## src/rtl/md_vec_pkg.sv

```systemverilog
// Shared definitions for the tagged 97-bit force vector: null flag on top,
// three fp32 lanes (z,y,x) below it.
package md_vec_pkg;

  localparam int VEC_W    = 97;
  localparam int NULL_BIT = 96;
  localparam int FP_W     = 32;

  localparam int X_OFF = 0;
  localparam int Y_OFF = 32;
  localparam int Z_OFF = 64;

  localparam logic [VEC_W-1:0] NULL_VEC = {1'b1, 96'b0};

  function automatic logic is_null(input logic [VEC_W-1:0] v);
    return v[NULL_BIT];
  endfunction

endpackage

```

## src/rtl/wb_tracker.sv

```systemverilog
// Address tracker for in-flight read-modify-writes: a shift register of
// {valid, addr} entries with a hazard match port and a writeback slot tap.
module wb_tracker #(
  parameter int DEPTH  = 3,
  parameter int ADDR_W = 8,
  parameter int SLOT   = 1
) (
  input  logic              clk,
  input  logic              rst_n,
  input  logic              push,
  input  logic [ADDR_W-1:0] push_addr,
  input  logic              slot_keep,
  input  logic [ADDR_W-1:0] query_addr,
  output logic              match,
  output logic              any_valid,
  output logic              slot_valid,
  output logic [ADDR_W-1:0] slot_addr
);

  logic [DEPTH-1:0]  r_valid;
  logic [ADDR_W-1:0] r_addr [DEPTH];

  // Past the slot an entry survives only if its write was issued, so the
  // last stage shadows the pending cache write for hazard purposes.
  always_ff @(posedge clk or negedge rst_n) begin
    if (!rst_n) begin
      r_valid <= '0;
      for (int i = 0; i < DEPTH; i++) r_addr[i] <= '0;
    end else begin
      r_valid[0] <= push;
      r_addr[0]  <= push_addr;
      for (int i = 1; i < DEPTH; i++) begin
        r_valid[i] <= (i == SLOT + 1) ? (r_valid[i-1] & slot_keep) : r_valid[i-1];
        r_addr[i]  <= r_addr[i-1];
      end
    end
  end

  always_comb begin
    match = 1'b0;
    for (int i = 0; i < DEPTH; i++) begin
      if (r_valid[i] && (r_addr[i] == query_addr)) match = 1'b1;
    end
  end

  assign any_valid  = |r_valid;
  assign slot_valid = r_valid[SLOT];
  assign slot_addr  = r_addr[SLOT];

endmodule

```

## src/rtl/force_writeback.sv

```systemverilog
// Read-modify-write front end of the per-particle force cache: read cached
// force, hand both operands to the vector adder, write the sum back.
module force_writeback
  import md_vec_pkg::*;
#(
  parameter int ADDR_W  = 8,
  parameter int ADD_LAT = 1
) (
  input  logic              clk,
  input  logic              reset,
  input  logic              req_valid,
  output logic              req_ready,
  input  logic [ADDR_W-1:0] req_addr,
  input  logic [VEC_W-1:0]  req_vec,
  output logic [ADDR_W-1:0] rd_addr,
  output logic              rd_en,
  input  logic [VEC_W-2:0]  rd_data,
  output logic [VEC_W-1:0]  add_a,
  output logic [VEC_W-1:0]  add_b,
  input  logic [VEC_W-1:0]  add_o,
  input  logic              add_en,
  output logic [ADDR_W-1:0] wr_addr,
  output logic [VEC_W-2:0]  wr_data,
  output logic              wr_en,
  output logic              busy,
  output logic              err
);

  logic              w_null;
  logic              w_hazard;
  logic              w_accept;
  logic              w_push;
  logic              w_any_valid;
  logic              w_slot_valid;
  logic [ADDR_W-1:0] w_slot_addr;
  logic              w_wb_ok;
  logic              w_err_now;

  logic              r_s1_valid;
  logic [VEC_W-1:0]  r_s1_vec;
  logic              r_wr_en;
  logic [ADDR_W-1:0] r_wr_addr;
  logic [VEC_W-2:0]  r_wr_data;
  logic              r_err;

  // Handshake: a contribution transfers on a rising edge where req_valid and
  // req_ready are both high. req_ready is combinational: low in reset, low
  // when req_addr hits a tracked address, but always high for null vectors.
  assign w_null    = is_null(req_vec);
  assign req_ready = reset & (w_null | ~w_hazard);
  assign w_accept  = req_valid & req_ready;
  assign w_push    = w_accept & ~w_null;

  assign rd_addr = req_addr;
  assign rd_en   = w_push;

  wb_tracker #(
    .DEPTH  (ADD_LAT + 2),
    .ADDR_W (ADDR_W),
    .SLOT   (ADD_LAT)
  ) u_tracker (
    .clk        (clk),
    .rst_n      (reset),
    .push       (w_push),
    .push_addr  (req_addr),
    .slot_keep  (w_wb_ok),
    .query_addr (req_addr),
    .match      (w_hazard),
    .any_valid  (w_any_valid),
    .slot_valid (w_slot_valid),
    .slot_addr  (w_slot_addr)
  );

  // Any disagreement between adder results and the slot suppresses the write.
  assign w_wb_ok   = add_en & w_slot_valid & ~add_o[NULL_BIT];
  assign w_err_now = (add_en & ~w_slot_valid) | (w_slot_valid & ~add_en) |
                     (add_en & add_o[NULL_BIT]);

  always_ff @(posedge clk or negedge reset) begin
    if (!reset) begin
      r_s1_valid <= 1'b0;
      r_s1_vec   <= NULL_VEC;
      r_wr_en    <= 1'b0;
      r_wr_addr  <= '0;
      r_wr_data  <= '0;
      r_err      <= 1'b0;
    end else begin
      r_s1_valid <= w_push;
      r_s1_vec   <= w_push ? req_vec : NULL_VEC;
      r_wr_en    <= w_wb_ok;
      if (w_wb_ok) begin
        r_wr_addr <= w_slot_addr;
        r_wr_data <= add_o[VEC_W-2:0];
      end
      r_err <= r_err | w_err_now;
    end
  end

  // rd_data is the BRAM output register, valid exactly while S1 is occupied.
  assign add_a = r_s1_valid ? {1'b0, rd_data} : NULL_VEC;
  assign add_b = r_s1_vec;

  assign wr_en   = r_wr_en;
  assign wr_addr = r_wr_addr;
  assign wr_data = r_wr_data;
  assign busy    = w_any_valid | r_wr_en;
  assign err     = r_err;

endmodule
```

## config.mk

```make
export PLATFORM = asap7
export DESIGN_NAME = force_writeback
export DESIGN_NICKNAME = d
export VERILOG_FILES = /design/src/rtl/md_vec_pkg.sv /design/src/rtl/wb_tracker.sv /design/src/rtl/force_writeback.sv
export SDC_FILE = /design/constraint.sdc
export NUM_CORES = 1
export LEC_CHECK = 0
export ABC_AREA = 1
export BUFFER_PORTS_ARGS = -buffer_cell BUFx3_ASAP7_75t_R
export CORE_AREA = 1 1 20 20.2
export CORNER = BC
export DETAILED_ROUTE_END_ITERATION = 10
export DIE_AREA = 0 0 21 21.2
export GPL_TIMING_DRIVEN = 0
export PLACE_DENSITY = 0.71
export SYNTH_ARGS = -nofsm -noshare
export SYNTH_HDL_FRONTEND = slang
export SYNTH_SLANG_ARGS = --single-unit
```

## constraint.sdc

```tcl
# times in ps, capacitances in fF
create_clock -name clk -period 271 [get_ports clk]
set_input_delay 40.65 -clock clk [delete_from_list [all_inputs] [get_ports clk]]
set_output_delay 40.65 -clock clk [all_outputs]
set_load 10 [all_outputs]
```

==> impl_metrics.env, run 1 <==
export IMPL_post_route_cells_drive_above_1_share=0.558
export IMPL_relative_slew_slack=0.292
export IMPL_synth_top_area_cell="DFFASRHQNx1"
export IMPL_via_count=14700
export IMPL_final_setup_viol_count=2
export IMPL_rsz0062_at_grt="true"
export IMPL_multi_input_area_sq_um=43.0
export IMPL_die_area_sq_um=445
export IMPL_detail_route_wirelength_um=5420
export IMPL_finalWeightedCongestion=0.597
export IMPL_first_global_vias=13900
export IMPL_clock_pin_slew_worst_setup_and_hold_paths_ps=12
export IMPL_period_needed_ps=285
export IMPL_clkLatencyLatePin_ps=72
export IMPL_hpwlAfterDp_um=3590
export IMPL_synthesis_yosys_warnings=1
export IMPL_failing_checks="negative setup slack"
export IMPL_critical_path_endpoint_type="primary output"
export IMPL_clock_path_buffers=3
export IMPL_drc_errors=0
export IMPL_timing_hold_violations_final=0
export IMPL_num_antenna_cells=0
export IMPL_slew_of_the_pin_with_the_lowest_slew_margin_ps=227
export IMPL_max_vdd_ir_drop_uv=5330
export IMPL_maximum_number_of_pins_on_one_net_before_global_route_repair=92
export IMPL_final_ant_viol_nets=0
export IMPL_max_fo_critical_path=2
export IMPL_yosys_area_share_xor_xnor=0.0260
export IMPL_cts_htree_levels=1
export IMPL_synth_top_cell_area_share=0.587
export IMPL_die_height_um=21.2
export IMPL_synthTopCellsByCount="INVx1, DFFASRHQNx1, NOR2x1, AO21x1, AND2x2"
export IMPL_worst_ep_required_time_ps=230
export IMPL_die_w_um=21
export IMPL_wl_m2_um=1490
export IMPL_yosys_cell_count_top_type="INVx1"
export IMPL_power_leakage_nw=138
export IMPL_ctsRootBufferMaster="BUFx4"
export IMPL_avgViaCountPerCell=5.70
export IMPL_ys_seq_elements=229
export IMPL_fin_hold_ws_ps=4.01
export IMPL_max_freq_ghz=3.51
export IMPL_number_of_cells_produced_by_synthesis=1051
export IMPL_report_final_slew_viol_count=0
export IMPL_synth_area_leaders="DFFASRHQNx1, NOR2x1, INVx1"
export IMPL_synth_simple_gate_area_frac=0.201
export IMPL_regArea_sq_um=86.8
export IMPL_async_flop_share=1.00
export IMPL_min_path_type="input port to flop"
export IMPL_status="finished with violations"
export IMPL_m3WireLength_um=2490
export IMPL_post_route_period_util=1.05
export IMPL_core_area_sq_um=358
export IMPL_yosys_area_share_adder=0
export IMPL_cts_tree="done"
export IMPL_area_delta_synth_final_pct=76.3
export IMPL_grt_util_all_layers=0.138
export IMPL_drv_cap=0
export IMPL_routedWlPerCell_um=2.10
export IMPL_design_portCount=613
export IMPL_layout_filler_cells=1556
export IMPL_worst_clock_skew_ps=4.49
export IMPL_critPathLaunchType="flop"
export IMPL_synthesis_area_sq_um=148
export IMPL_cts_num_sinks=229
export IMPL_tritoncts_num_buffers=27
export IMPL_gr_total_overflow=0
export IMPL_postLayoutCoreUtil=0.728
export IMPL_synth_main_ff_cell="DFFASRHQNx1"
export IMPL_firstDrtPassIters=4
export IMPL_synth_compound_gate_area_share=0.0631
export IMPL_routed_wl_m4_um=1080
export IMPL_post_synth_cell_area_avg_sq_um=0.141
export IMPL_post_route_worst_setup_slack_ps=-14.3
export IMPL_detailedRoute_firstIterationViolations=228
export IMPL_power_per_cell_area_nw_per_um2=15800
export IMPL_setup_worst_path_class="flop to primary output"
export IMPL_std_cell_rows=70
export IMPL_synth_seq_area_share=0.587
export IMPL_port_buffers=612
export IMPL_grt_first_pass_wirelength_um=7730
export IMPL_synth_distinct_cells=19
export IMPL_data_arrival_time_of_the_worst_path_ps=245
export IMPL_start_util=0.413
export IMPL_finish_net_count=2726
export IMPL_synth_comb_area_leader="simple AND/OR/NAND/NOR gates"
[registers in the layout (all words and copies together) (netlist names)]
register             cells
wr_addr                  8
wr_data                 96
wr_en                    1
u_tracker.r_valid        2
u_tracker.slot_addr      8
u_tracker.r_addr        16
err                      1
add_b                   97
[metrics by stage]
stage	setup slack, ps	total power, mW	area, sq um	setup TNS, ps	std cells
3_5_place_dp	-35.4	2.84	216	-35.4	2033
6_report	-14.3	4.11	261	-22.7	2584
4_1_cts	-16.6	4.06	255	-29.5	2510
2_1_floorplan	8.62	2.33	158	0	1279
5_1_grt	-26.1	4.21	261	-47.0	2584
3_3_place_gp	-220	2.83	216	-17230	2031
[final timing paths]
kind	depth (start not counted)	slack, ps	start	endpoint
worst max register to register	11	17	u_tracker.slot_addr[1]	add_b[81]
worst min-delay path	4	4	add_o[56]	wr_data[56]
worst max-delay path	9	-14	u_tracker.slot_addr[6]	rd_en
max in group asynchronous	4	149	reset	add_b[96]
min in group asynchronous	4	16	reset	wr_data[19]
worst min register to register	1	33	u_tracker.r_addr[21]	u_tracker.slot_addr[5]
[cell type report]
class / count / area share
clock buffer: 48 / 0.0269
timing repair buffer: 1117 / 0.351
buffer: 50 / 0.0165
multi-input combinational: 450 / 0.165
clock inverter: 1 / 0.000280
inverter: 320 / 0.0538
tap: 140 / 0.0157
tie: 229 / 0.0384
sequential: 229 / 0.333
[where the power goes]
part	leakage [nW]	switching, mW	internal, mW
Sequential	25.4	0.118	1.17
Clock	5.90	0.456	0.640
Combinational	107	1.03	0.691
[cell usage in the layout, fill, tap and decap left out]
cell           n
BUFx3        611
BUFx2        547
INVx1        318
DFFASRHQNx1  229
TIEHIx1      229
NOR2x1       184
AO21x1       104
AND2x2       100
BUFx8         32
XOR2x2        20
NOR2x2        20
BUFx4f        11
NAND2x1        6
BUFx6f         5
XNOR2x2        4
NAND3x1        4
BUFx4          3
INVx2          2
NOR3x1         2
AND3x1         2
OAI21x1        2
BUFx12f        2
BUFx16f        2
NAND3x2        1
OR3x1          1
INVx3          1
BUFx12         1
BUFx5          1
[worst max-delay path, cell delays in order (launching register included)]
cell	delay, ps
DFFASRHQNx1	45
XOR2x2	29
NAND3x1	9
NOR2x1	9
NAND2x1	7
NAND2x1	10
OAI21x1	15
NAND3x2	15
INVx2	11
BUFx6f	17
[metal layers]
layer | vias to the layer above | share of wire | track usage
M7 | - | 0.00055 | 0
M6 | 2 | 0.00074 | 0
M5 | 6 | 0.066 | 0.0512
M4 | 430 | 0.20 | 0.0985
M3 | 1484 | 0.46 | 0.266
M2 | 7367 | 0.28 | 0.270
M1 | 5431 | - | -
[what timing repair did]
action,CTS,global route
hold endpoints to repair,254,97
gates resized for setup,8,18
hold buffers,420,74
pin swaps,18,5
setup buffers,9,0
setup endpoints to repair,22,39
[kinds of logic (layout without fill, tap and decap cells)]
logic type | count (synthesis) | after routing
simple gates | 320 | 320
other cells | 1 | 229
xor+xnor | 24 | 24
buf+inv | 371 | 1536
compound gates | 106 | 106
flops | 229 | 229
Power figures use the tool's default switching activity.
==> run 2, diff against run 1 <==
--- a/config.mk
+++ b/config.mk
@@ -7,12 +7,12 @@
 export LEC_CHECK = 0
 export ABC_AREA = 1
 export BUFFER_PORTS_ARGS = -buffer_cell BUFx3_ASAP7_75t_R
-export CORE_AREA = 1 1 20 20.2
+export CORE_MARGIN = 0.75
+export CORE_UTILIZATION = 25
 export CORNER = BC
 export DETAILED_ROUTE_END_ITERATION = 10
-export DIE_AREA = 0 0 21 21.2
 export GPL_TIMING_DRIVEN = 0
-export PLACE_DENSITY = 0.71
+export PLACE_DENSITY = 0.47
 export SYNTH_ARGS = -nofsm -noshare
 export SYNTH_HDL_FRONTEND = slang
 export SYNTH_SLANG_ARGS = --single-unit
==> impl_metrics.env, run 2 (synthesis gave the netlist of run 1 again) <==
export IMPL_p_int_mw=2.40
export IMPL_reg2regPathDepth=11
export IMPL_rsz0062_at_grt="true"
export IMPL_grt_first_pass_wirelength_um=7450
export IMPL_detailedRoute_firstIterationViolations=268
export IMPL_die_height_um=25.8
export IMPL_tns_ps=-18.6
export IMPL_area_delta_synth_final_pct=71.5
export IMPL_drc_errors=0
export IMPL_routed_wl_m4_um=674
export IMPL_reg2reg_to="add_b[78]"
export IMPL_hpwlAfterDp_um=3880
export IMPL_design_portCount=613
export IMPL_port_buffers=612
export IMPL_start_util=0.253
export IMPL_power_combinational_fraction=0.419
export IMPL_max_fo_critical_path=72
export IMPL_max_freq_ghz=3.51
export IMPL_ctsRootBufferMaster="BUFx8"
export IMPL_timing_critical_path_buf_inv=5
export IMPL_clock_pin_slew_worst_setup_and_hold_paths_ps=13
export IMPL_number_of_flip_flops_under_the_largest_register_name=97
export IMPL_wl_m2_um=1880
export IMPL_slew_of_the_pin_with_the_lowest_slew_margin_ps=181
export IMPL_crit_path_cell_trace="BUFx5 -> BUFx16f -> BUFx16f -> NAND3x2 -> INVx2 -> BUFx6f"
export IMPL_cts_tree="done"
export IMPL_worst_ep_required_time_ps=230
export IMPL_failing_checks="negative hold slack, negative setup slack"
export IMPL_final_area_sq_um=254
export IMPL_status="finished with violations"
export IMPL_finalPower_mw=3.99
export IMPL_finish_net_count=2620
export IMPL_worst_path_most_repeated_cell="BUFx16f"
export IMPL_power_leakage_nw=133
export IMPL_avgViaCountPerCell=5.44
export IMPL_data_arrival_time_of_the_worst_path_ps=244
export IMPL_mostFrequentLayoutCells="BUFx3, BUFx2, INVx1"
export IMPL_drv_cap=0
export IMPL_setup_worst_path_class="input port to primary output"
export IMPL_detail_route_wirelength_um=4970
export IMPL_switching_share=0.399
export IMPL_p_sw_mw=1.59
export IMPL_clkLatencyLatePin_ps=64
export IMPL_final_setup_viol_count=2
export IMPL_final_ant_viol_nets=0
export IMPL_cpPeakStageDelay_ps=33
export IMPL_crit_slowest_cell="BUFx16f"
export IMPL_share_seq_of_total_power=0.322
export IMPL_via_count=13600
export IMPL_mostFrequentLayoutCell="BUFx3"
export IMPL_die_area_sq_um=667
export IMPL_grt_util_all_layers=0.0882
export IMPL_finalWeightedCongestion=0.585
export IMPL_maximum_number_of_pins_on_one_net_before_global_route_repair=73
export IMPL_max_vdd_ir_drop_uv=6330
export IMPL_clock_path_buffers=3
export IMPL_worst_clock_skew_ps=6.11
export IMPL_num_antenna_cells=0
export IMPL_timing_hold_violations_final=6
export IMPL_post_route_cells_drive_above_1_share=0.535
export IMPL_die_w_um=25.8
export IMPL_period_needed_ps=285
export IMPL_part_of_the_total_power_dissipated_in_the_clock_network=0.259
export IMPL_post_route_period_util=1.05
export IMPL_tritoncts_num_buffers=15
export IMPL_cts_htree_levels=1
export IMPL_worst_reg2reg_startpoint="u_tracker.slot_addr[6]"
export IMPL_cts_num_sinks=229
export IMPL_m3WireLength_um=2050
export IMPL_relative_slew_slack=0.433
export IMPL_gr_total_overflow=0
export IMPL_critical_path_endpoint_type="primary output"
export IMPL_critPathLaunchType="input port"
export IMPL_post_dp_cell_area_sq_um=218
export IMPL_r2r_setup_slack_ps=12
export IMPL_firstDrtPassIters=3
export IMPL_report_final_slew_viol_count=0
export IMPL_std_cell_rows=89
export IMPL_routedWlPerCell_um=1.98
export IMPL_min_path_type="input port to async pin"
export IMPL_top_cell_family_by_delay_on_the_critical_path="buffers and inverters"
export IMPL_first_global_vias=13500
export IMPL_core_area_sq_um=584
export IMPL_fin_hold_ws_ps=-26.6
export IMPL_post_route_worst_setup_slack_ps=-14.1
export IMPL_power_per_cell_area_nw_per_um2=15700
[run 2: routing by layer]
metal  vias up  track usage  share of wire
M5           2       0.0316          0.072
M6           0            0              0
M3         998        0.157           0.41
M1        5207            -              -
M2        7005        0.200           0.38
M7           -            0              0
M4         400       0.0501           0.14
[run 2: layout make-up]
cell class / instances / area [sq um]
buffer: 50 / 4.20
multi-input combinational: 450 / 43.0
clock buffer: 21 / 5.39
tie: 229 / 10.0
inverter: 320 / 14.0
timing repair buffer: 1023 / 84.5
tap: 178 / 5.19
fill: 3045 / 330
sequential: 229 / 86.8
clock inverter: 4 / 0.569
[run 2: power by group through the flow]
| stage | logic (mW) | registers [mW] | clock network (mW) |
|---|---|---|---|
| 2_1_floorplan | 1.04 | 1.30 | 0 |
| 3_3_place_gp | 1.54 | 1.31 | 0 |
| 3_5_place_dp | 1.54 | 1.31 | 0 |
| 4_1_cts | 1.68 | 1.29 | 1.06 |
| 5_1_grt | 1.73 | 1.29 | 1.09 |
| 6_report | 1.67 | 1.29 | 1.03 |
[run 2: how the worst max path moves through the flow]
| stage | from | endpoint | cells past startpoint |
|---|---|---|---|
| CTS | u_tracker.slot_addr[6] | rd_en | 9 |
| detailed placement | reset | rd_en | 7 |
| global route | u_tracker.slot_addr[1] | rd_en | 9 |
| finish | reset | rd_en | 6 |
| global placement | reset | rd_en | 5 |
| floorplan | u_tracker.r_valid[0] | rd_en | 9 |
[run 2: metrics by stage]
stage / instances / utilization / setup slack (ps)
after CTS: 2499 / 0.434 / -15.1
after floorplan: 1279 / - / 8.62
after detailed placement: 2072 / 0.373 / -65.5
final: 2504 / 0.434 / -14.1
after global routing: 2504 / 0.434 / -23.1
after global placement: 2069 / 0.371 / -260
[run 2: timing repair]
| action | CTS | global route |
|---|---|---|
| setup buffers | 4 | 2 |
| setup endpoints to repair | 3 | 104 |
| hold endpoints to repair | 221 | 11 |
| hold buffers | 399 | 3 |
| gates resized for setup | 7 | 3 |
| pin swaps | 8 | 4 |
[run 2: worst register-to-register path: cells and delay by family (launching register included)]
kind | cells | stage delay, ps
buffers and inverters | 3 | 85
flip-flops | 1 | 44
AND/OR/NAND/NOR | 6 | 66
XOR/XNOR | 1 | 24
AO/OA/AOI/OAI | 1 | 22
==> run 3, diff against run 2 <==
--- a/config.mk
+++ b/config.mk
@@ -11,7 +11,7 @@
 export CORE_UTILIZATION = 25
 export CORNER = BC
 export DETAILED_ROUTE_END_ITERATION = 10
-export GPL_TIMING_DRIVEN = 0
+export HOLD_SLACK_MARGIN = 6.0
 export PLACE_DENSITY = 0.47
 export SYNTH_ARGS = -nofsm -noshare
 export SYNTH_HDL_FRONTEND = slang
==> impl_metrics.env, run 3 (synthesis gave the netlist of run 1 again) <==
export IMPL_status="finished with violations"
export IMPL_failing_checks="max-slew violations, negative setup slack"
export IMPL_port_buffers=612
export IMPL_power_per_cell_area_nw_per_um2=15400
export IMPL_finalPower_mw=3.94
export IMPL_drc_errors=0
export IMPL_timing_hold_violations_final=0
export IMPL_data_arrival_time_of_the_worst_path_ps=245
export IMPL_part_of_the_total_power_dissipated_in_the_clock_network=0.246
export IMPL_std_cell_rows=89
export IMPL_clock_path_buffers=3
export IMPL_maximum_number_of_pins_on_one_net_before_global_route_repair=99
export IMPL_cts_htree_levels=1
export IMPL_clkLatencyLatePin_ps=65
export IMPL_fin_hold_ws_ps=6.40
export IMPL_setup_worst_path_start="u_tracker.r_valid[0]"
export IMPL_finish_net_count=2596
export IMPL_routed_wl_m4_um=656
export IMPL_share_seq_of_total_power=0.326
export IMPL_power_combinational_fraction=0.428
export IMPL_clock_pin_slew_worst_setup_and_hold_paths_ps=13
export IMPL_m3WireLength_um=2030
export IMPL_drv_cap=0
export IMPL_gr_total_overflow=0
export IMPL_p_int_mw=2.36
export IMPL_via_count=13300
export IMPL_final_setup_viol_count=34
export IMPL_mostFrequentLayoutCells="BUFx3, BUFx2, INVx1"
export IMPL_post_dp_cell_area_sq_um=215
export IMPL_postLayoutCoreUtil=0.439
export IMPL_ctsRootBufferMaster="BUFx8"
export IMPL_first_global_vias=13200
export IMPL_cts_tree="done"
export IMPL_post_route_period_util=1.06
export IMPL_period_needed_ps=286
export IMPL_post_route_cells_drive_above_1_share=0.531
export IMPL_finalWeightedCongestion=0.573
export IMPL_die_w_um=25.8
export IMPL_worst_reg2reg_startpoint="u_tracker.r_addr[22]"
export IMPL_wl_m2_um=1850
export IMPL_layout_filler_cells=3052
export IMPL_critical_path_endpoint_type="primary output"
export IMPL_detailedRoute_firstIterationViolations=326
export IMPL_die_height_um=25.8
export IMPL_mostFrequentLayoutCell="BUFx3"
export IMPL_final_ant_viol_nets=0
export IMPL_grt_util_all_layers=0.0861
export IMPL_top_layer_used="M7"
export IMPL_avgViaCountPerCell=5.38
export IMPL_design_portCount=613
export IMPL_grt_first_pass_wirelength_um=7300
export IMPL_critPathLaunchType="flop"
export IMPL_worst_ep_required_time_ps=230
export IMPL_worst_clock_skew_ps=7.12
export IMPL_max_freq_ghz=3.50
export IMPL_die_area_sq_um=667
export IMPL_max_vdd_ir_drop_uv=5040
export IMPL_reg2reg_to="add_b[38]"
export IMPL_p_sw_mw=1.58
export IMPL_core_area_sq_um=584
export IMPL_switching_share=0.400
export IMPL_number_of_flip_flops_under_the_largest_register_name=97
export IMPL_detail_route_wirelength_um=4870
export IMPL_firstDrtPassIters=3
export IMPL_max_fo_critical_path=98
export IMPL_start_util=0.253
export IMPL_reg2regPathDepth=11
export IMPL_minimum_setup_slack_after_placement_ps=27.3
export IMPL_rsz0062_at_grt="true"
export IMPL_relative_slew_slack=-0.106
export IMPL_routedWlPerCell_um=1.97
export IMPL_num_antenna_cells=0
export IMPL_setup_worst_path_class="flop to primary output"
export IMPL_report_final_slew_viol_count=37
export IMPL_tritoncts_num_buffers=14
export IMPL_r2r_setup_slack_ps=19
export IMPL_power_leakage_nw=140
export IMPL_area_delta_synth_final_pct=73.5
export IMPL_hpwlAfterDp_um=3790
export IMPL_slew_of_the_pin_with_the_lowest_slew_margin_ps=354
export IMPL_min_path_type="input port to async pin"
export IMPL_cts_num_sinks=229
export IMPL_final_area_sq_um=257
export IMPL_post_route_worst_setup_slack_ps=-15.1
run 3: stage by stage:
step	cells	TNS (ps)
global route	2479	-1338
global placement	2040	0
detailed placement	2040	0
finish	2479	-255
floorplan	1279	0
CTS	2477	-21.8
run 3: repair_timing:
action,CTS,global route
gates resized for setup,5,116
hold endpoints to repair,210,0
pin swaps,13,40
setup buffers,2,2
hold buffers,412,0
endpoints found under the setup margin,3,92
run 3: worst max-delay path by stage:
stage | end | cells after the start | slack (ps)
floorplan | rd_en | 9 | 9
global placement | add_b[46] | 11 | 28
detailed placement | add_b[42] | 10 | 27
CTS | rd_en | 9 | -12
global route | busy | 4 | -32
finish | busy | 4 | -15
run 3: final cells by class:
cell class | instances | area [sq um] | area share
repair buffers | 1050 | 90.2 | 0.352
flip-flops and latches | 229 | 86.8 | 0.338
multi-input cells | 450 | 45.1 | 0.176
inverters | 320 | 14.0 | 0.0547
tie cells | 229 | 10.0 | 0.0390
well taps | 178 | 5.19 | 0.0202
clock buffers | 21 | 5.07 | 0.0198
clock inverters | 2 | 0.160 | 0.000625
run 3: power groups by stage:
| stage | clock, mW | combinational, mW | sequential [mW] |
|---|---|---|---|
| after floorplan | 0 | 1.04 | 1.30 |
| after global placement | 0 | 1.53 | 1.31 |
| after detailed placement | 0 | 1.53 | 1.31 |
| after CTS | 0.986 | 1.67 | 1.29 |
| after global routing | 1.03 | 1.74 | 1.29 |
| final | 0.967 | 1.69 | 1.28 |
run 3: critical path: stages, from the launching register on:
cell and delay, ps:
DFFASRHQNx1 48, INVx2 13, BUFx16f 22, OR3x1 34, BUFx3 21
run 3: per-layer routing:
| metal | GRT usage | vias up |
|---|---|---|
| M1 | - | 5158 |
| M2 | 0.196 | 6840 |
| M3 | 0.151 | 937 |
| M4 | 0.0497 | 408 |
| M5 | 0.0311 | 4 |
| M6 | 0 | 2 |
| M7 | 0 | - |
